This run uses the IHP SG13G2 PDK with a modified .lib file. The gates' delay, capacitance and power values were changed, so the results differ from those of the original IHP SG13G2. The other PDK files (.lef, .gds, wire RC) are unchanged.

**config.mk**
```make
export PLATFORM = ihp-sg13g2
export DESIGN_NAME = syncfifo_buf
export DESIGN_NICKNAME = d
export VERILOG_FILES = /design/src/rtl/syncfifo_buf.sv
export SDC_FILE = /design/constraint.sdc
export NUM_CORES = 1
export LEC_CHECK = 0
export BUFFER_PORTS_ARGS = -buffer_cell sg13g2_buf_2
export CAP_MARGIN = 5
export CORE_MARGIN = 35
export CORE_UTILIZATION = 45
export CTS_BUF_LIST = sg13g2_buf_8
export CTS_CLUSTER_SIZE = 6
export DETAILED_ROUTE_END_ITERATION = 10
export LIB_FILES = /design/modified/sg13g2_stdcell_typ_1p20V_25C.lib
export PLACE_DENSITY = 0.61
export SETUP_SLACK_MARGIN = 0.3
export SLEW_MARGIN = 20
export SYNTH_ARGS = -nofsm -noshare
export SYNTH_HDL_FRONTEND = slang
export SYNTH_SLANG_ARGS = --single-unit
```
**constraint.sdc**
```tcl
create_clock -name clock -period 2.6 [get_ports clock]
set_input_delay 0.52 -clock clock [delete_from_list [all_inputs] [get_ports clock]]
set_output_delay 0.52 -clock clock [all_outputs]
set_load 0.01 [all_outputs]
```
**src/rtl/syncfifo_buf.sv**
```systemverilog
// ---------------------------------------------------------------------------
// syncfifo_buf
//
// Single-clock FIFO on an inferred simple-dual-port RAM. It has full, empty
// and programmable almost-full/almost-empty flags, a fill count, sticky
// overflow/underflow error flags and a synchronous flush. It supports either
// a standard read mode or a first-word-fall-through read mode.
//
// Ports:
//   clock        - sole clock, rising edge
//   reset_n      - synchronous active-low reset (beats flush/wren/rden)
//   flush        - synchronous clear of FIFO state; q keeps its value
//   data         - write data
//   wren         - write request, accepted when not full
//   rden         - read request (standard) or pop/acknowledge (FWFT)
//   q            - read data (standard: 1 cycle after accept; FWFT: head word)
//   full         - count == DEPTH
//   empty        - count == 0
//   almost_full  - count >= AFULL_LEVEL
//   almost_empty - count <= AEMPTY_LEVEL
//   count        - number of words held (FWFT: includes the output register)
//   overflow     - sticky, a write was rejected because the FIFO was full
//   underflow    - sticky, a read was rejected because the FIFO was empty
// ---------------------------------------------------------------------------
module syncfifo_buf #(
    parameter int DATA_WIDTH   = 32,
    parameter int ADDR_WIDTH   = 4,
    parameter int AFULL_LEVEL  = 12,
    parameter int AEMPTY_LEVEL = 2,
    parameter bit FWFT         = 1'b0
) (
    input  logic                  clock,
    input  logic                  reset_n,
    input  logic                  flush,
    input  logic [DATA_WIDTH-1:0] data,
    input  logic                  wren,
    input  logic                  rden,
    output logic [DATA_WIDTH-1:0] q,
    output logic                  full,
    output logic                  empty,
    output logic                  almost_full,
    output logic                  almost_empty,
    output logic [ADDR_WIDTH:0]   count,
    output logic                  overflow,
    output logic                  underflow
);

    localparam int                DEPTH    = 1 << ADDR_WIDTH;
    localparam logic [ADDR_WIDTH:0] DEPTH_C  = (ADDR_WIDTH+1)'(DEPTH);
    localparam logic [ADDR_WIDTH:0] AFULL_C  = (ADDR_WIDTH+1)'(AFULL_LEVEL);
    localparam logic [ADDR_WIDTH:0] AEMPTY_C = (ADDR_WIDTH+1)'(AEMPTY_LEVEL);

    logic [DATA_WIDTH-1:0] mem [DEPTH];
    logic [ADDR_WIDTH-1:0] wrptr;
    logic [ADDR_WIDTH-1:0] rdptr;

    // In FWFT mode the word sitting in q is counted but no longer lives in
    // the RAM; outvalid marks that q holds such a word.
    logic                  outvalid;

    logic                  active;
    logic                  accwr;
    logic                  accrd;
    logic                  ramwr;
    logic                  ramrd;
    logic                  bypass;
    logic                  needload;
    logic                  ramhas;
    logic                  outvalid_n;
    logic [ADDR_WIDTH:0]   ramcount;
    logic [ADDR_WIDTH:0]   count_n;

    // Accept decisions and the next-state count. In FWFT mode the output
    // register is refilled from the RAM whenever it is empty or being popped.
    // If the RAM has nothing to give, an incoming write goes straight into q
    // instead of the RAM. That bypass is what makes a write into an empty
    // FIFO visible one cycle later.
    always_comb begin
        active     = reset_n && !flush;
        accwr      = active && wren && !full;
        accrd      = active && rden && !empty;
        ramcount   = count - (ADDR_WIDTH+1)'(outvalid);
        ramhas     = (ramcount != '0);
        needload   = 1'b0;
        ramwr      = accwr;
        ramrd      = accrd;
        bypass     = 1'b0;
        outvalid_n = 1'b0;
        if (FWFT) begin
            needload   = !outvalid || accrd;
            ramrd      = active && needload && ramhas;
            bypass     = needload && !ramhas && accwr;
            ramwr      = accwr && !bypass;
            outvalid_n = (outvalid && !accrd) || ramrd || bypass;
        end
        count_n = count + (ADDR_WIDTH+1)'(accwr) - (ADDR_WIDTH+1)'(accrd);
    end

    // RAM write port. Contents are not cleared by reset or flush.
    always_ff @(posedge clock) begin
        if (ramwr) begin
            mem[wrptr] <= data;
        end
    end

    // Pointers, output register, count and registered flags. The flags are
    // computed from count_n so that they line up with count.
    always_ff @(posedge clock) begin
        if (!reset_n) begin
            wrptr        <= '0;
            rdptr        <= '0;
            outvalid     <= 1'b0;
            q            <= '0;
            count        <= '0;
            empty        <= 1'b1;
            full         <= 1'b0;
            almost_empty <= 1'b1;
            almost_full  <= 1'b0;
            overflow     <= 1'b0;
            underflow    <= 1'b0;
        end else if (flush) begin
            wrptr        <= '0;
            rdptr        <= '0;
            outvalid     <= 1'b0;
            count        <= '0;
            empty        <= 1'b1;
            full         <= 1'b0;
            almost_empty <= 1'b1;
            almost_full  <= 1'b0;
            overflow     <= 1'b0;
            underflow    <= 1'b0;
        end else begin
            if (ramwr) begin
                wrptr <= wrptr + ADDR_WIDTH'(1);
            end
            if (ramrd) begin
                rdptr <= rdptr + ADDR_WIDTH'(1);
                q     <= mem[rdptr];
            end else if (bypass) begin
                q <= data;
            end
            outvalid     <= outvalid_n;
            count        <= count_n;
            empty        <= (count_n == '0);
            full         <= (count_n == DEPTH_C);
            almost_empty <= (count_n <= AEMPTY_C);
            almost_full  <= (count_n >= AFULL_C);
            if (wren && full) begin
                overflow <= 1'b1;
            end
            if (rden && empty) begin
                underflow <= 1'b1;
            end
        end
    end

endmodule

```
**ihp-sg13g2_excerpts/config.mk**
```make
# From ihp-sg13g2/config.mk (excerpt)
# A value set with ?= is a default, which the design's own settings replace.
export DONT_USE_CELLS += \
sg13g2_lgcp_1 \
sg13g2_sighold \
sg13g2_slgcp_1 \
sg13g2_dfrbp_2
export IO_PLACER_V ?= Metal2
export IO_PLACER_H ?= Metal3
export MIN_ROUTING_LAYER    ?= Metal2
export MAX_ROUTING_LAYER    ?= Metal5
```
**ihp-sg13g2_excerpts/tech.lef**
```lef
# From ihp-sg13g2/lef/sg13g2_tech.lef (excerpt)
LAYER Metal2
  TYPE ROUTING ;
  DIRECTION VERTICAL ;
  PITCH 0.48 ;
  WIDTH 0.20 ;
END Metal2
LAYER Metal3
  TYPE ROUTING ;
  DIRECTION HORIZONTAL ;
  PITCH 0.42 ;
  WIDTH 0.20 ;
END Metal3
LAYER Metal4
  TYPE ROUTING ;
  DIRECTION VERTICAL ;
  PITCH 0.48 ;
  WIDTH 0.20 ;
END Metal4
LAYER Metal5
  TYPE ROUTING ;
  DIRECTION HORIZONTAL ;
  PITCH 0.42 ;
  WIDTH 0.20 ;
END Metal5
# From ihp-sg13g2/lef/sg13g2_stdcell.lef (excerpt)
SITE CoreSite
  CLASS CORE ;
  SIZE 0.48 BY 3.78 ;
END CoreSite
```
**ihp-sg13g2_excerpts/setRC.tcl**
```tcl
# From ihp-sg13g2/setRC.tcl (excerpt)
# kohm/um and pF/um, for estimates until the routed wires are extracted.
set_layer_rc -layer Metal2 -resistance 2.53519E-03 -capacitance 1.69121E-04
set_layer_rc -layer Metal3 -resistance 1.54329E-03 -capacitance 1.82832E-04
set_layer_rc -layer Metal4 -resistance 6.31424E-04 -capacitance 1.66454E-04
set_layer_rc -layer Metal5 -resistance 6.84051E-04 -capacitance 8.57431E-05
set_wire_rc -signal -resistance 2.07259E-03 -capacitance 1.73072E-04
set_wire_rc -clock -resistance 2.48603E-03 -capacitance 1.44812E-04
```
**ihp-sg13g2_excerpts/modified/cells.lib**
```liberty
/* modified .lib: these are not the original PDK's values */
/* Excerpt of the modified library that the flow read. Cells: for some kinds of gate, the type with
   the most instances after synthesis of the first run. It also covers part of the worst setup path
   after layout of the first run. Delay tables are given for some arcs of that path, cut to the rows
   and columns near its slews and loads. Of an arc's conditions, only those that set its delay on
   the path are kept. Further tables are examples, with their first few index points only.
   Everything else is left out. */
/* /design/modified/sg13g2_stdcell_typ_1p20V_25C.lib (modified) */
library (sg13g2_stdcell_typ_1p20V_25C) {
  delay_model : table_lookup;
  capacitive_load_unit (1,pf);
  leakage_power_unit : "1pW";
  time_unit : "1ns";
  voltage_unit : "1V";
  nom_voltage : 1.2;
  power_lut_template (POWER_7x7ds1) {
    variable_1 : input_transition_time;
    variable_2 : total_output_net_capacitance;
  }
  lu_table_template (TIMING_DELAY_7x7ds1) {
    variable_1 : input_net_transition;
    variable_2 : total_output_net_capacitance;
  }
  power_lut_template (passive_POWER_7x1ds1) {
    variable_1 : input_transition_time;
  }
  cell (sg13g2_a22oi_1) {
    area : 10.8486;
    cell_leakage_power : 180.525;
    pin (Y) {
      direction : "output";
      function : "!((A1*A2)+(B1*B2))";
      timing () {
        related_pin : "A2";
        timing_sense : negative_unate;
        timing_type : combinational;
        when : "(A1 * B1)";
        cell_rise (TIMING_DELAY_7x7ds1) {
          index_1 ("0.0186, 0.0966, 0.174");
          index_2 ("0.001, 0.0234, 0.039");
          values ( \
            "0.0540244, 0.16911, 0.247845", \
            "0.0804647, 0.198837, 0.278059", \
            "0.0970165, 0.223791, 0.303601" \
          );
        }
      }
    }
    pin (A1) {
      direction : "input";
      capacitance : 0.00332086;
      rise_capacitance : 0.00329621;
      fall_capacitance : 0.00334552;
    }
    pin (A2) {
      direction : "input";
      capacitance : 0.00331239;
      rise_capacitance : 0.00336735;
      fall_capacitance : 0.00325743;
    }
    pin (B1) {
      direction : "input";
      capacitance : 0.00325052;
      rise_capacitance : 0.0033973;
      fall_capacitance : 0.00310375;
    }
    pin (B2) {
      direction : "input";
      capacitance : 0.00322647;
      rise_capacitance : 0.00329431;
      fall_capacitance : 0.00315864;
    }
  }
  cell (sg13g2_and2_1) {
    area : 9.072;
    cell_leakage_power : 159.628;
    pin (X) {
      direction : "output";
      function : "(A*B)";
      timing () {
        related_pin : "A";
        timing_sense : positive_unate;
        timing_type : combinational;
        cell_rise (TIMING_DELAY_7x7ds1) {
          index_1 ("0.0186, 0.0966, 0.174");
          index_2 ("0.001, 0.0234, 0.039");
          values ( \
            "0.0994462, 0.202623, 0.268178", \
            "0.147731, 0.252368, 0.317808", \
            "0.179416, 0.285293, 0.351072" \
          );
        }
      }
    }
    pin (A) {
      direction : "input";
      capacitance : 0.00269511;
      rise_capacitance : 0.00269703;
      fall_capacitance : 0.00269318;
    }
    pin (B) {
      direction : "input";
      capacitance : 0.00268829;
      rise_capacitance : 0.00274487;
      fall_capacitance : 0.0026317;
    }
  }
  cell (sg13g2_buf_1) {
    area : 7.2576;
    cell_leakage_power : 102.595;
    pin (X) {
      direction : "output";
      function : "A";
      timing () {
        related_pin : "A";
        timing_sense : positive_unate;
        timing_type : combinational;
        cell_rise (TIMING_DELAY_7x7ds1) {
          index_1 ("0.174, 0.3294, 0.6408");
          index_2 ("0.039, 0.0648, 0.108");
          values ( \
            "0.297937, 0.397928, 0.564968", \
            "0.342199, 0.441738, 0.608582", \
            "0.406043, 0.505455, 0.67168" \
          );
        }
      }
      internal_power () {
        related_pin : "A";
        rise_power (POWER_7x7ds1) {
          index_1 ("0.0186, 0.0966, 0.174");
          index_2 ("0.001, 0.0234, 0.039");
          values ( \
            "0.00394295, 0.00422585, 0.00421858", \
            "0.0037557, 0.00398759, 0.00404058", \
            "0.00378192, 0.00395202, 0.00395797" \
          );
        }
      }
    }
    pin (A) {
      direction : "input";
      capacitance : 0.00219549;
      rise_capacitance : 0.00222395;
      fall_capacitance : 0.00216703;
    }
  }
  cell (sg13g2_dfrbpq_1) {
    area : 48.9888;
    cell_leakage_power : 433.939;
    pin (Q) {
      direction : "output";
      function : "IQ";
      timing () {
        related_pin : "CLK";
        timing_sense : non_unate;
        timing_type : rising_edge;
        cell_rise (TIMING_DELAY_7x7ds1) {
          index_1 ("0.0186, 0.0966");
          index_2 ("0.0234, 0.039");
          values ( \
            "0.352274, 0.421146", \
            "0.412926, 0.481983" \
          );
        }
      }
    }
    pin (CLK) {
      direction : "input";
      capacitance : 0.00315744;
      rise_capacitance : 0.00338506;
      fall_capacitance : 0.00289187;
      internal_power () {
        rise_power (passive_POWER_7x1ds1) {
          index_1 ("0.0186, 0.0966, 0.174");
          values ( \
            "0.0119305, 0.0115133, 0.0115419" \
          );
        }
      }
    }
    pin (D) {
      direction : "input";
      capacitance : 0.00161837;
      rise_capacitance : 0.00160686;
      fall_capacitance : 0.00162988;
    }
    pin (RESET_B) {
      direction : "input";
      capacitance : 0.00579879;
      rise_capacitance : 0.00581011;
      fall_capacitance : 0.00578935;
    }
    ff (IQ,IQN) {
      clear : "RESET_B'";
      clocked_on : "CLK";
      next_state : "D";
    }
  }
  cell (sg13g2_inv_1) {
    area : 5.4432;
    cell_leakage_power : 66.1534;
    pin (Y) {
      direction : "output";
      function : "!(A)";
      timing () {
        related_pin : "A";
        timing_sense : negative_unate;
        timing_type : combinational;
        cell_rise (TIMING_DELAY_7x7ds1) {
          index_1 ("0.0186, 0.0966");
          index_2 ("0.001, 0.0234, 0.039");
          values ( \
            "0.0207703, 0.0857459, 0.129418", \
            "0.0402317, 0.128653, 0.174065" \
          );
        }
      }
    }
    pin (A) {
      direction : "input";
      capacitance : 0.00283878;
      rise_capacitance : 0.00289001;
      fall_capacitance : 0.00278755;
    }
  }
  cell (sg13g2_mux2_1) {
    area : 18.144;
    cell_leakage_power : 231.559;
    pin (X) {
      direction : "output";
      function : "(!S*A0)+(S*A1)";
      timing () {
        related_pin : "A0";
        timing_sense : positive_unate;
        timing_type : combinational;
        cell_fall (TIMING_DELAY_7x7ds1) {
          index_1 ("0.0186, 0.0966");
          index_2 ("0.001, 0.0234");
          values ( \
            "0.155497, 0.274586", \
            "0.206053, 0.326886" \
          );
        }
      }
      internal_power () {
        related_pin : "S";
        rise_power (POWER_7x7ds1) {
          index_1 ("0.0186, 0.0966, 0.174");
          index_2 ("0.001, 0.0234");
          values ( \
            "0.0104383, 0.010876", \
            "0.0103332, 0.0107487", \
            "0.0102974, 0.0106314" \
          );
        }
      }
    }
    pin (A0) {
      direction : "input";
      capacitance : 0.00389277;
      rise_capacitance : 0.00395221;
      fall_capacitance : 0.00383331;
    }
    pin (A1) {
      direction : "input";
      capacitance : 0.00403845;
      rise_capacitance : 0.00409766;
      fall_capacitance : 0.00397925;
    }
    pin (S) {
      direction : "input";
      capacitance : 0.00707043;
      rise_capacitance : 0.00713523;
      fall_capacitance : 0.00700564;
    }
  }
  cell (sg13g2_nand2_1) {
    area : 7.2576;
    cell_leakage_power : 121.868;
    pin (Y) {
      direction : "output";
      function : "!(A*B)";
      timing () {
        related_pin : "B";
        timing_sense : negative_unate;
        timing_type : combinational;
        cell_fall (TIMING_DELAY_7x7ds1) {
          index_1 ("0.174, 0.3294");
          index_2 ("0.001, 0.0234");
          values ( \
            "0.0954228, 0.253303", \
            "0.11911, 0.319386" \
          );
        }
      }
    }
    pin (A) {
      direction : "input";
      capacitance : 0.00369399;
      rise_capacitance : 0.00374738;
      fall_capacitance : 0.0036406;
    }
    pin (B) {
      direction : "input";
      capacitance : 0.00381199;
      rise_capacitance : 0.00396292;
      fall_capacitance : 0.00366106;
    }
  }
  cell (sg13g2_nor2_1) {
    area : 7.2576;
    cell_leakage_power : 83.7527;
    pin (Y) {
      direction : "output";
      function : "!(A+B)";
      timing () {
        related_pin : "A";
        timing_sense : negative_unate;
        timing_type : combinational;
        cell_rise (TIMING_DELAY_7x7ds1) {
          index_1 ("0.0186, 0.0966, 0.174");
          index_2 ("0.001, 0.0234, 0.039");
          values ( \
            "0.0406895, 0.167729, 0.254815", \
            "0.0636423, 0.197919, 0.285297", \
            "0.076114, 0.22426, 0.312753" \
          );
        }
      }
    }
    pin (A) {
      direction : "input";
      capacitance : 0.00331434;
      rise_capacitance : 0.00328328;
      fall_capacitance : 0.00334541;
    }
    pin (B) {
      direction : "input";
      capacitance : 0.00318178;
      rise_capacitance : 0.00326212;
      fall_capacitance : 0.00310142;
    }
  }
  cell (sg13g2_o21ai_1) {
    area : 9.072;
    cell_leakage_power : 140.57;
    pin (Y) {
      direction : "output";
      function : "!((A1+A2)*B1)";
      timing () {
        related_pin : "A1";
        timing_sense : negative_unate;
        timing_type : combinational;
        cell_rise (TIMING_DELAY_7x7ds1) {
          index_1 ("0.0186, 0.0966, 0.174");
          index_2 ("0.001, 0.0234, 0.039");
          values ( \
            "0.0969202, 0.324259, 0.479927", \
            "0.138255, 0.371246, 0.527324", \
            "0.165132, 0.411459, 0.568109" \
          );
        }
      }
    }
    pin (A1) {
      direction : "input";
      capacitance : 0.00502361;
      rise_capacitance : 0.00516163;
      fall_capacitance : 0.00488559;
    }
    pin (A2) {
      direction : "input";
      capacitance : 0.00497749;
      rise_capacitance : 0.00525603;
      fall_capacitance : 0.00469895;
    }
    pin (B1) {
      direction : "input";
      capacitance : 0.00478235;
      rise_capacitance : 0.00491643;
      fall_capacitance : 0.00464826;
    }
  }
  cell (sg13g2_or3_1) {
    area : 12.7008;
    cell_leakage_power : 163.377;
    pin (X) {
      direction : "output";
      function : "(A+B+C)";
      timing () {
        related_pin : "A";
        timing_sense : positive_unate;
        timing_type : combinational;
        cell_rise (TIMING_DELAY_7x7ds1) {
          index_1 ("0.0186, 0.0966, 0.174");
          index_2 ("0.001, 0.0234, 0.039");
          values ( \
            "0.0852144, 0.1745, 0.232197", \
            "0.139183, 0.22899, 0.286634", \
            "0.175875, 0.267123, 0.324717" \
          );
        }
      }
    }
    pin (A) {
      direction : "input";
      capacitance : 0.00311308;
      rise_capacitance : 0.00312577;
      fall_capacitance : 0.00310039;
    }
    pin (B) {
      direction : "input";
      capacitance : 0.00303316;
      rise_capacitance : 0.00307726;
      fall_capacitance : 0.00298906;
    }
    pin (C) {
      direction : "input";
      capacitance : 0.0028837;
      rise_capacitance : 0.00299927;
      fall_capacitance : 0.00276814;
    }
  }
  cell (sg13g2_tiehi) {
    area : 7.2576;
    cell_leakage_power : 75.4859;
    pin (L_HI) {
      direction : "output";
      function : "1";
    }
  }
  cell (sg13g2_xnor2_1) {
    area : 14.5152;
    cell_leakage_power : 296.046;
    pin (Y) {
      direction : "output";
      function : "!(A^B)";
      timing () {
        related_pin : "A";
        timing_sense : non_unate;
        timing_type : combinational;
        cell_rise (TIMING_DELAY_7x7ds1) {
          index_1 ("0.0186, 0.0966");
          index_2 ("0.001, 0.0234, 0.039");
          values ( \
            "0.0745227, 0.255389, 0.378595", \
            "0.112255, 0.299459, 0.423164" \
          );
        }
      }
    }
    pin (A) {
      direction : "input";
      capacitance : 0.00590288;
      rise_capacitance : 0.00593773;
      fall_capacitance : 0.00586803;
    }
    pin (B) {
      direction : "input";
      capacitance : 0.00534273;
      rise_capacitance : 0.00536509;
      fall_capacitance : 0.00532036;
    }
  }
}
```
(results with the modified .lib)
==> Yosys cells after proc, flatten, opt, wreduce, memory -nomap -nowiden <==
Memory sizes are Yosys's and may differ from the RTL's. A register that Yosys moved wholly into a read port is not among the register bits.
Cells that the tools add are included.
{ "word_totals": {"reg_bits": 19, "ramBits": 512, "inputBits": 37, "out_inout_bits": 43, "wordCells": 35, "memories": 1} }
{ "op_classes": {"add_sub_neg": 4, "order_cmp": 2, "eq_ne": 1, "mux": 2, "bitwise": 2, "reduce_logical": 14} }
{ "memory_table": {"columns": ["name", "words", "width", "rd", "rd_ports_with_merged_regs", "wr", "line", "text"], "rows": [
  ["mem", 16, 32, 1, 1, 1, "53", "logic [DATA_WIDTH-1:0] mem [DEPTH];"]
]} }
{ "ops": {"columns": ["operator", "n"], "rows": [
  ["4-bit by 1-bit adder with 4-bit output (second input constant)", 2],
  ["1-bit logical AND", 7],
  ["5-bit by 1-bit adder with 5-bit output", 1],
  ["5-bit equality test (second input constant)", 1],
  ["5-bit by 4-bit greater-or-equal comparator with 1-bit output (second input constant)", 1],
  ["5-bit by 2-bit less-or-equal comparator with 1-bit output (second input constant)", 1],
  ["5-bit zero test", 1],
  ["5-bit by 1-bit subtractor with 5-bit output", 1],
  ["1-bit zero test", 4],
  ["1-bit 2-to-1 mux", 2],
  ["1-bit NOT", 2],
  ["2-bit AND reduction", 1],
  ["2-bit OR reduction", 1]
]} }

==> Logic depth before layout (Yosys ltp) <==
Gate-level depths: netlist of the first run.
{ "logic_depth": {"depth_word": 7, "ltp_mapped": 9, "depth_no_buf": 6} }

==> Worst setup path after synthesis of the first run <==
No wires, ideal clock.
{ "synth_timing": {"path_type": "input-to-reg", "start": "input flush", "end": "memory mem[12][10]", "setup_ns": 0.197, "t_arrival_ns": 1.827, "t_required_ns": 2.403, "slack_ns": 0.575, "cell_stages": 9, "path_buffers": 4, "path_cell_list": "nand2b_1 > buf_4 > nor3_2 > and2_1 > buf_8 > nand3_1 > buf_8 > buf_16 > mux2_1"} }
{ "synth_between": {"elab_chain_cells": 6} }
{ "synth_rtl": {"columns": ["item", "line", "text"], "rows": [
  ["from (decl)", "34", "input logic flush,"],
  ["1-bit zero test", "79", "active = reset_n && !flush;"],
  ["1-bit logical AND", "79", null],
  ["1-bit logical AND (2 in series)", "80", "accwr = active && wren && !full;"],
  ["1-bit 2-to-1 mux", "101", "if (ramwr) begin"],
  ["1-bit 2-to-1 mux (implied by the code)", "102", "mem[wrptr] <= data;"],
  ["to (decl)", "53", null]
]} }
Every way passes these cells.

==> Cells and area after synthesis of the first run, for the excerpt's cell types <==
{ "synth_cell_usage": {"columns": ["cell", "n", "total_area_um2"], "rows": [
  ["mux2_1", 576, 10450.9],
  ["dfrbpq_1", 563, 27580.7],
  ["buf_1", 87, 631.4],
  ["nand2_1", 76, 551.6],
  ["nor2_1", 33, 239.5],
  ["a22oi_1", 32, 347.2],
  ["xnor2_1", 7, 101.6],
  ["o21ai_1", 7, 63.5],
  ["and2_1", 3, 27.2],
  ["inv_1", 3, 16.3],
  ["or3_1", 1, 12.7],
  ["tiehi", 1, 7.3],
  ["types not in the excerpt (21)", 283, 7330.2],
  ["all cells", 1672, 47360.1]
]} }

==> Worst setup path after layout of the first run, arc by arc <==
Loads are pin plus wire capacitance. Wire resistance can move a delay away from a plain table lookup.
{ "layout_path_start": {"path_type": "reg-to-reg", "launch_clk_at_ns": 0.5784} }
{ "layout_path_arcs": {"columns": ["cell", "pins", "edge_in_out", "wire_delay_in_ns", "input_transition_ns", "load_pF", "arc_delay_ns", "t_out_ns"], "rows": [
  ["dfrbpq_1", "CLK->Q", "rise->rise", 0.0000, 0.0462, 0.0235, 0.3740, 0.9523],
  ["buf_4", "A->X", "rise->rise", 0.0002, 0.1612, 0.1190, 0.3218, 1.2744],
  ["buf_1", "A->X", "rise->rise", 0.0012, 0.1821, 0.0771, 0.4467, 1.7222],
  ["mux4_1", "S1->X", "rise->fall", 0.0011, 0.4406, 0.0064, 0.3640, 2.0874],
  ["mux2_1", "A0->X", "fall->fall", 0.0001, 0.0891, 0.0080, 0.2388, 2.3262],
  ["a22oi_1", "A2->Y", "fall->rise", 0.0001, 0.0781, 0.0171, 0.1584, 2.4848],
  ["nand2_1", "B->Y", "rise->fall", 0.0004, 0.1838, 0.0026, 0.1081, 2.5933]
]} }
{ "layout_capture": {"t_arrival_ns": 2.5933, "t_required_ns": 2.9880, "slack_ns": 0.3947} }

(results with the modified .lib)
==> results.sh, run 1 <==
export IMPL_ctsHtreeMaxLevel=4
export IMPL_comb_power_share=0.047
export IMPL_cp_slowest_stage_delay_ns=0.45
export IMPL_cp_end_kind="flip-flop"
export IMPL_num_rows=85
export IMPL_path_buf_inv=2
export IMPL_fanout_violations=1
export IMPL_worstPathArrival_ns=2.59
export IMPL_grt_pass1_wl_um=125000
export IMPL_power_frac_seq=0.704
export IMPL_rsz0062_at_grt="yes"
export IMPL_clkTransAtPathRegs_ns=0.05
export IMPL_max_slew_worst_pin_slew_ns=0.452
export IMPL_busiest_layer="Metal2"
export IMPL_ioPinCount=80
export IMPL_final_cell_area_mm2=0.0552
export IMPL_fin_worst_skew_ns=0.0190
export IMPL_r2r_cells=6
export IMPL_relSlewSlack=0.820
export IMPL_gp_congestion=0.478
export IMPL_drc=0
export IMPL_root_buffer="buf_8"
export IMPL_avgRoutedWirePerCell_um=33.6
export IMPL_ys_ff_latch=563
export IMPL_critPathMaxFanout=8
export IMPL_synth_cell_type_count=33
export IMPL_cp_slowest_cell="buf_1"
export IMPL_nets=2528
export IMPL_p_int_mw=15.7
export IMPL_postCtsSetupBuffers=0
export IMPL_synth_top_area_cell="dfrbpq_1"
export IMPL_dp_cells=2377
export IMPL_setup_viol=0
export IMPL_ant_nets=0
export IMPL_grt_max_degree=17
export IMPL_coreArea_mm2=0.104
export IMPL_numCtsBuffers=112
export IMPL_drive_above_1_share=0.134
export IMPL_fp_dieArea_mm2=0.156
export IMPL_holdCritPathClass="input port to flip-flop"
export IMPL_tap_cells=0
export IMPL_setup_tns_ns=0
export IMPL_min_delay_worst_endpoint="underflow"
export IMPL_synth_flop_cell="dfrbpq_1"
export IMPL_vias=14526
export IMPL_yosys_warnings=1
export IMPL_synthTopCellsByArea="dfrbpq_1 58%, mux2_1 22%, mux4_1 10%"
export IMPL_grt_total_usage=0.0705
export IMPL_yosys_top_cells_count="576 x mux2_1, 563 x dfrbpq_1, 128 x mux4_1"
export IMPL_clock_power_share=0.249
export IMPL_hold_viol=0
export IMPL_min_delay_start="rden"
export IMPL_status="finished with violations"
export IMPL_io_buffers=79
export IMPL_crit_type="flip-flop to flip-flop"
export IMPL_hold_depth=3
export IMPL_clockBufferDepth=3
export IMPL_violations="max-fanout violations"
export IMPL_netlist_area_leader_share=0.582
export IMPL_r2r_end="q[2]"
export IMPL_finalWorstPathRequiredPeriod_ns=2.21
export IMPL_syn_inst=1672
export IMPL_grtUsagemetal4=0.000484
export IMPL_path_cells="buf_4, buf_1, mux4_1, mux2_1, a22oi_1, nand2_1"
export IMPL_peakVddDrop_mv=5.41
export IMPL_syn_area_per_cell_um2=28.3
export IMPL_p_per_area_mw_per_mm2=338
export IMPL_viasPerCell=5.82
export IMPL_start_util=0.455
export IMPL_maxCapViolations=0
export IMPL_switching_share=0.159
export IMPL_crit_family="buffers and inverters"
export IMPL_worstSetupStartpointType="flip-flop"
export IMPL_areaGrowthSynthToFinish_pct=16.5
export IMPL_switchingPower_mw=2.95
export IMPL_insertion_delay_ns=0.58
export IMPL_grt_antenna_before_repair=0
export IMPL_worstPathRequired_ns=2.99
export IMPL_grt_overflow=0
export IMPL_r2r_setup_slack_ns=0.39
export IMPL_grt_pass1_vias=16366
export IMPL_p_leak_nw=4190
export IMPL_place_area_mm2=0.0524
export IMPL_diodes=0
export IMPL_synthMostInstantiatedCell="mux2_1"
export IMPL_clock_fmax_mhz=453
export IMPL_drt_iter0_drc=580
export IMPL_postCtsHoldBufs=0
export IMPL_numClockSinks=563
export IMPL_holdWs_ns=0.180
export IMPL_final_max_slew_viol_count=0
export IMPL_die_w_um=394
export IMPL_die_y_um=394
export IMPL_tritoncts="done"
export IMPL_place_hpwl_um=61700
export IMPL_metal2_usage=0.170
export IMPL_stdcell_count=2494
export IMPL_grtUsagemetal3=0.116
export IMPL_yosysSeqAreaShare=0.582
export IMPL_period_share=0.848
export IMPL_netlist_area_mm2=0.0474
export IMPL_drt_total_wl_um=83700
export IMPL_drt_pass1_iterations=4
export IMPL_r2r_start="rdptr[1]"
==> per-layer routing <==
metal,routed length (µm),part of all wire
Metal5,0,0
Metal4,639,0.0076
Metal3,37600,0.45
Metal2,45400,0.54
==> worst register-to-register path: cells and delay by family, from the launching register on <==
| family | cells | stage delay (ns) |
|---|---|---|
| AO/OA/AOI/OAI | 1 | 0.16 |
| flip-flops | 1 | 0.37 |
| multiplexers | 2 | 0.61 |
| AND/OR/NAND/NOR | 1 | 0.11 |
| buffers and inverters | 2 | 0.77 |
==> worst max-delay path by stage <==
stage | startpoint | endpoint | slack [ns] | cells past startpoint
5_1_grt | rdptr[1] | q[1] | 0.30 | 6
3_5_place_dp | wren | mem[3][30] | 0.17 | 8
6_report | rdptr[1] | q[2] | 0.39 | 6
2_1_floorplan | flush | mem[12][10] | 0.58 | 9
3_3_place_gp | flush | mem[5][26] | 0.19 | 8
4_1_cts | rdptr[1] | q[19] | 0.31 | 6
==> power groups by stage <==
stage,logic (mW),clock network (mW),registers [mW]
finish,0.875,4.64,13.1
floorplan,0.717,0,13.3
CTS,0.871,4.70,13.1
global route,0.954,5.03,13.1
detailed placement,0.866,0,13.3
global placement,0.858,0,13.3
==> cell usage in the layout (no fill, tap or decap), types with 4 or more instances in the layout <==
master / instances
inv_1: 6
nand2_1: 76
xnor2_1: 7
nor3_1: 6
o21ai_1: 7
buf_4: 38
buf_2: 144
buf_8: 146
nor2_1: 33
buf_1: 123
mux4_1: 128
mux2_1: 576
xor2_1: 5
a22oi_1: 32
tiehi: 563
nand4_1: 4
nand3_1: 5
a21oi_1: 7
dfrbpq_1: 563
==> state kept, by name, indices dropped and copies added (netlist names) <==
signal        flops
almost_empty      1
almost_full       1
count             5
empty             1
full              1
mem             512
overflow          1
q                32
rdptr             4
underflow         1
wrptr             4
==> per-stage QoR <==
step | util | power (mW) | setup slack [ns]
floorplan | - | 14.0 | 0.575
global placement | 0.504 | 14.1 | 0.195
detailed placement | 0.504 | 14.2 | 0.173
CTS | 0.529 | 18.7 | 0.307
global route | 0.530 | 19.1 | 0.298
finish | 0.530 | 18.6 | 0.395
==> final cells by class <==
cell class	instances	area, µm²
fillers	5365	48900
flip-flops and latches	563	27600
multi-input cells	908	17200
tie cells	563	4090
repair buffers	340	3620
clock buffers	113	2670
clock inverters	4	27.2
inverters	3	16.3
==> logic make-up (layout without fill, tap and decap cells) <==
kind of cell | after synthesis | in the layout | synth area share
DFF | 563 | 563 | 0.582
AOI/OAI and AO/OA | 50 | 50 | 0.0111
and+or+nand+nor | 142 | 142 | 0.0240
other | 1 | 563 | 0.000153
muxes | 704 | 704 | 0.324
buffers and inverters | 200 | 460 | 0.0551
xor gates and xnor gates | 12 | 12 | 0.00368
==> timing repair <==
item                                   CTS  global route
pin swaps                                0             0
gates resized for setup                  2             7
setup endpoints to repair                5            17
endpoints found under the hold margin    0             0
Note: power is estimated with default switching activity, not from simulation.
==> run 2, diff against run 1 <==
- PLACE_DENSITY: 0.61 -> 0.64
- clock period: 2.6 -> 1.9 ns (I/O delays scaled with it)
(results with the modified .lib)
==> run 2 against run 1 <==
Against the previous run: the flow finishes with violations (max-fanout violations, negative setup slack); global-route usage is 0.32 points higher; sequential power is 37% higher; wire length up 5.3%; sequential share of layout area decreased by 4.3 points; critical path depth is 3 higher; register-to-register slack worse by 0.53 ns; count of clock-buffer cells in the layout stayed put; flip-flop and latch count unchanged; final cell count grew 4.2%; combinational power increased by 43%; die area stayed put; worst hold slack got worse by 0.031 ns; largest cell class unchanged; largest power group unchanged.
==> results.sh, run 2 (synthesis results as in run 1) <==
export IMPL_nets=2629
export IMPL_diodes=0
export IMPL_multiInputGateArea_mm2=0.0172
export IMPL_crit_type="flip-flop to flip-flop"
export IMPL_io_buffers=79
export IMPL_maxCapViolations=0
export IMPL_viasPerCell=5.77
export IMPL_grt_overflow=0
export IMPL_coreArea_mm2=0.104
export IMPL_final_cell_area_mm2=0.0604
export IMPL_grt_antenna_before_repair=0
export IMPL_clockBufferDepth=3
export IMPL_fp_dieArea_mm2=0.156
export IMPL_num_rows=85
export IMPL_numClockSinks=563
export IMPL_clock_fmax_mhz=491
export IMPL_die_y_um=394
export IMPL_gp_congestion=0.487
export IMPL_violations="max-fanout violations, negative setup slack"
export IMPL_pre_cts_slack_ns=-0.246
export IMPL_drt_pass1_iterations=5
export IMPL_path_cells="nand2b_2, nor3_2, and2_2, nand3_1, buf_2, buf_8, buf_2, buf_8, mux2_1"
export IMPL_tap_cells=0
export IMPL_ant_nets=0
export IMPL_power_total_mw=25.6
export IMPL_p_per_area_mw_per_mm2=423
export IMPL_seq_area_mm2=0.0276
export IMPL_drc=0
export IMPL_peakVddDrop_mv=3.93
export IMPL_drt_total_wl_um=88100
export IMPL_mostFrequentLayoutCell="mux2_1"
export IMPL_cp_end_kind="flip-flop"
export IMPL_grt_max_degree=17
export IMPL_die_w_um=394
export IMPL_avgRoutedWirePerCell_um=33.9
export IMPL_numCtsBuffers=111
export IMPL_grt_pass1_vias=16825
export IMPL_worstPathArrival_ns=2.41
export IMPL_p_leak_nw=3940
export IMPL_final_max_slew_viol_count=0
export IMPL_max_slew_worst_pin_slew_ns=0.358
export IMPL_place_area_mm2=0.0547
export IMPL_start_util=0.455
export IMPL_fillers=4925
export IMPL_ctsHtreeMaxLevel=4
export IMPL_fanout_violations=1
export IMPL_relSlewSlack=0.857
export IMPL_drive_above_1_share=0.176
export IMPL_holdCritPathClass="input port to flip-flop"
export IMPL_place_hpwl_um=64000
export IMPL_hold_viol=0
export IMPL_fin_worst_skew_ns=0.0214
export IMPL_fin_ws_ns=-0.136
export IMPL_finalWorstPathRequiredPeriod_ns=2.04
export IMPL_holdWs_ns=0.149
export IMPL_status="finished with violations"
export IMPL_rsz0062_at_grt="yes"
export IMPL_root_buffer="buf_8"
export IMPL_insertion_delay_ns=0.58
export IMPL_grt_pass1_wl_um=131000
export IMPL_clkTransAtPathRegs_ns=0.04
export IMPL_areaGrowthSynthToFinish_pct=27.6
export IMPL_largest_register="mem"
export IMPL_largest_reg_flops=512
export IMPL_setup_viol=80
export IMPL_drt_iter0_drc=509
export IMPL_cp_slowest_stage_delay_ns=0.32
export IMPL_period_share=1.07
export IMPL_tritoncts="done"
export IMPL_vias=14992
export IMPL_worstSetupStartpointType="flip-flop"
export IMPL_cp_slowest_cell="dfrbpq_2"
export IMPL_final_cell_mix="572 x mux2_1, 563 x tiehi, 557 x dfrbpq_1"
export IMPL_grt_total_usage=0.0736
export IMPL_worstPathRequired_ns=2.27
export IMPL_critPathMaxFanout=4
export IMPL_reg_top3="mem (512), q (32), count (5)"
export IMPL_ioPinCount=80
run 2: cell types whose count changed in the layout (fill, tap and decap cells not counted), moves of 9 or more:
cell    before  now
buf_16       2  106
buf_8      146  188
buf_2      144  116
buf_4       38   15
nor2_1      33   24
nor2_2       0    9
run 2: power by group:
part / internal, mW / total (mW) / switching [mW]
combinational: 0.689 / 1.25 / 0.556
clock: 3.00 / 6.36 / 3.35
sequential: 17.8 / 18.0 / 0.164
total: 21.5 / 25.6 / 4.07
run 2: area by class of cell:
| cell class | instances | share of cell area |
|---|---|---|
| inverter | 3 | 0.000270 |
| sequential | 563 | 0.457 |
| clock buffer | 113 | 0.0441 |
| timing repair buffer | 442 | 0.146 |
| multi-input combinational | 908 | 0.285 |
| clock inverter | 6 | 0.000540 |
| tie | 563 | 0.0676 |
run 2: worst paths after layout:
path | to | start | cells after the start | slack (ns)
worst min register to register | underflow | underflow | 2 | 0.41
worst max-delay path | mem[12][21] | full | 9 | -0.14
worst min-delay path | mem[15][26] | data[26] | 2 | 0.15
worst max register to register | mem[12][21] | full | 9 | -0.14
run 2: worst max-delay path, delay by kind of cell (launching register included):
kind,cells,cell delay [ns]
AND/OR/NAND/NOR,4,0.75
buffers and inverters,4,0.56
flip-flops,1,0.32
multiplexers,1,0.21
run 2: metal layers:
layer | GRT usage | vias up | wire length [µm]
Metal1 | - | 7977 | -
Metal3 | 0.126 | 66 | 40800
Metal2 | 0.172 | 6949 | 47000
Metal5 | 0 | - | 0
Metal4 | 0 | 0 | 255
run 2: per-stage QoR:
step | instances | TNS [ns] | utilization
5_1_grt | 2598 | -51.43 | 0.581
4_1_cts | 2573 | -2.31 | 0.572
3_5_place_dp | 2412 | -65.98 | 0.525
3_3_place_gp | 2412 | -76.32 | 0.525
2_1_floorplan | 2234 | 0 | -
6_report | 2598 | -2.11 | 0.581
run 2: repair_timing:
action,CTS,global route
hold endpoints to repair,1,0
cloned,0,0
endpoints found under the setup margin,558,563
hold buffers,1,0
setup buffers,41,25
pin swaps,24,31
gates resized for setup,151,71
==> run 3, diff against run 2 <==
- CELL_PAD_IN_SITES_DETAIL_PLACEMENT: default -> 0
- CELL_PAD_IN_SITES_GLOBAL_PLACEMENT: default -> 1
- PLACE_DENSITY: 0.64 -> 0.71
- RECOVER_POWER: default -> 50
(results with the modified .lib)
==> run 3 against run 2 <==
Against the previous run: the flow still finishes with violations (max-fanout violations, negative setup slack); power grew 0.20%; combinational power hardly changed; clock skew decreased by 0.00074 ns; critical endpoint is now mem[6][19]; largest cell class unchanged.
==> results.sh, run 3 (synthesis results as in run 1) <==
export IMPL_r2r_cells=9
export IMPL_viasPerCell=5.76
export IMPL_holdCritPathClass="input port to flip-flop"
export IMPL_relSlewSlack=0.860
export IMPL_ant_nets=0
export IMPL_violations="max-fanout violations, negative setup slack"
export IMPL_finalWorstPathRequiredPeriod_ns=1.95
export IMPL_clock_fmax_mhz=512
export IMPL_critPathMaxFanout=8
export IMPL_numClockSinks=563
export IMPL_rsz0062_at_grt="yes"
export IMPL_period_share=1.03
export IMPL_drt_total_wl_um=89500
export IMPL_r2r_start="full"
export IMPL_dp_cells=2424
export IMPL_setup_viol=129
export IMPL_avgRoutedWirePerCell_um=34.3
export IMPL_crit_start="full"
export IMPL_seq_area_mm2=0.0276
export IMPL_multiInputGateArea_mm2=0.0173
export IMPL_r2r_setup_slack_ns=-0.05
export IMPL_hold_viol=0
export IMPL_largest_register="mem"
export IMPL_worstPathArrival_ns=2.32
export IMPL_io_buffers=79
export IMPL_fin_ws_ns=-0.0516
export IMPL_fin_worst_skew_ns=0.0207
export IMPL_drive_above_1_share=0.187
export IMPL_numCtsBuffers=111
export IMPL_start_util=0.455
export IMPL_grt_overflow=0
export IMPL_drc=0
export IMPL_grt_pass1_vias=16859
export IMPL_reg_top3="mem (512), q (32), count (5)"
export IMPL_grt_total_usage=0.0745
export IMPL_endpoint="mem[6][19]"
export IMPL_final_max_slew_viol_count=0
export IMPL_grt_antenna_before_repair=0
export IMPL_pre_cts_slack_ns=-0.314
export IMPL_num_rows=85
export IMPL_fanout_violations=1
export IMPL_tap_cells=0
export IMPL_maxCapViolations=0
export IMPL_clkTransAtPathRegs_ns=0.04
export IMPL_fillers=4901
export IMPL_coreArea_mm2=0.104
export IMPL_ioPinCount=80
export IMPL_power_total_mw=25.6
export IMPL_drt_iter0_drc=414
export IMPL_setup_tns_ns=-2.69
export IMPL_die_y_um=394
export IMPL_drt_pass1_iterations=4
export IMPL_place_hpwl_um=64200
export IMPL_grt_max_degree=17
export IMPL_holdWs_ns=0.152
export IMPL_mostFrequentLayoutCell="mux2_1"
export IMPL_crit_type="flip-flop to flip-flop"
export IMPL_gp_congestion=0.487
export IMPL_r2r_end="mem[6][19]"
export IMPL_max_slew_worst_pin_slew_ns=0.351
export IMPL_tritoncts="done"
export IMPL_peakVddDrop_mv=5.44
export IMPL_finish_utilization=0.592
export IMPL_worstPathRequired_ns=2.26
export IMPL_ctsHtreeMaxLevel=4
export IMPL_fp_dieArea_mm2=0.156
export IMPL_diodes=0
export IMPL_vias=15046
export IMPL_largest_reg_flops=512
export IMPL_grt_pass1_wl_um=132000
export IMPL_p_per_area_mw_per_mm2=415
export IMPL_stdcell_count=2611
export IMPL_areaGrowthSynthToFinish_pct=30.1
export IMPL_cp_end_kind="flip-flop"
export IMPL_nets=2642
export IMPL_root_buffer="buf_8"
export IMPL_worstSetupStartpointType="flip-flop"
export IMPL_final_cell_mix="571 x mux2_1, 563 x tiehi, 551 x dfrbpq_1"
export IMPL_clockBufferDepth=3
export IMPL_final_cell_area_mm2=0.0616
export IMPL_status="finished with violations"
export IMPL_insertion_delay_ns=0.58
export IMPL_die_w_um=394
export IMPL_p_leak_nw=3860
export IMPL_place_area_mm2=0.0550
-- run 3: worst min path at each step --
stage / from / to / slack (ns) / depth (start not counted)
2_1_floorplan: overflow / overflow / 0.42 / 2
3_3_place_gp: overflow / overflow / 0.39 / 2
3_5_place_dp: underflow / underflow / 0.39 / 2
4_1_cts: wren / overflow / 0.003 / 3
5_1_grt: data[31] / mem[6][31] / 0.07 / 2
6_report: data[31] / mem[6][31] / 0.15 / 2
-- run 3: final cells by class --
| cell class | instances | share of cell area |
|---|---|---|
| inverter | 3 | 0.000294 |
| tie | 563 | 0.0663 |
| clock buffer | 113 | 0.0433 |
| clock inverter | 6 | 0.000530 |
| sequential | 563 | 0.448 |
| multi-input combinational | 908 | 0.280 |
| timing repair buffer | 455 | 0.162 |
-- run 3: worst max-delay path, stage by stage (launching register included) --
cell and delay, ns:
dfrbpq_2 0.33, buf_2 0.14, nor2b_2 0.09, nand4_1 0.19, buf_4 0.20, buf_8 0.12, nor2_2 0.09, buf_16 0.18
buf_16 0.15, mux2_1 0.26
-- run 3: report_power, final --
group          switching [mW]  total (mW)  internal [mW]
logic                   0.562        1.27          0.710
clock network            3.38        6.39           3.00
registers               0.159        17.9           17.8
-- run 3: routing by layer --
| metal | vias up | part of all wire | wire length (µm) | global-route usage |
|---|---|---|---|---|
| Metal5 | - | 0.000056 | 5 | 0 |
| Metal4 | 2 | 0.0070 | 623 | 0.000942 |
| Metal3 | 96 | 0.46 | 41000 | 0.126 |
| Metal2 | 6941 | 0.53 | 47900 | 0.175 |
| Metal1 | 8007 | - | - | - |
-- run 3: repair_timing --
item	in CTS	in global routing
hold endpoints to repair	1	1
pin swaps	73	29
hold buffers	1	1
setup endpoints to repair	553	560
setup buffers	44	22
resized for setup	156	121
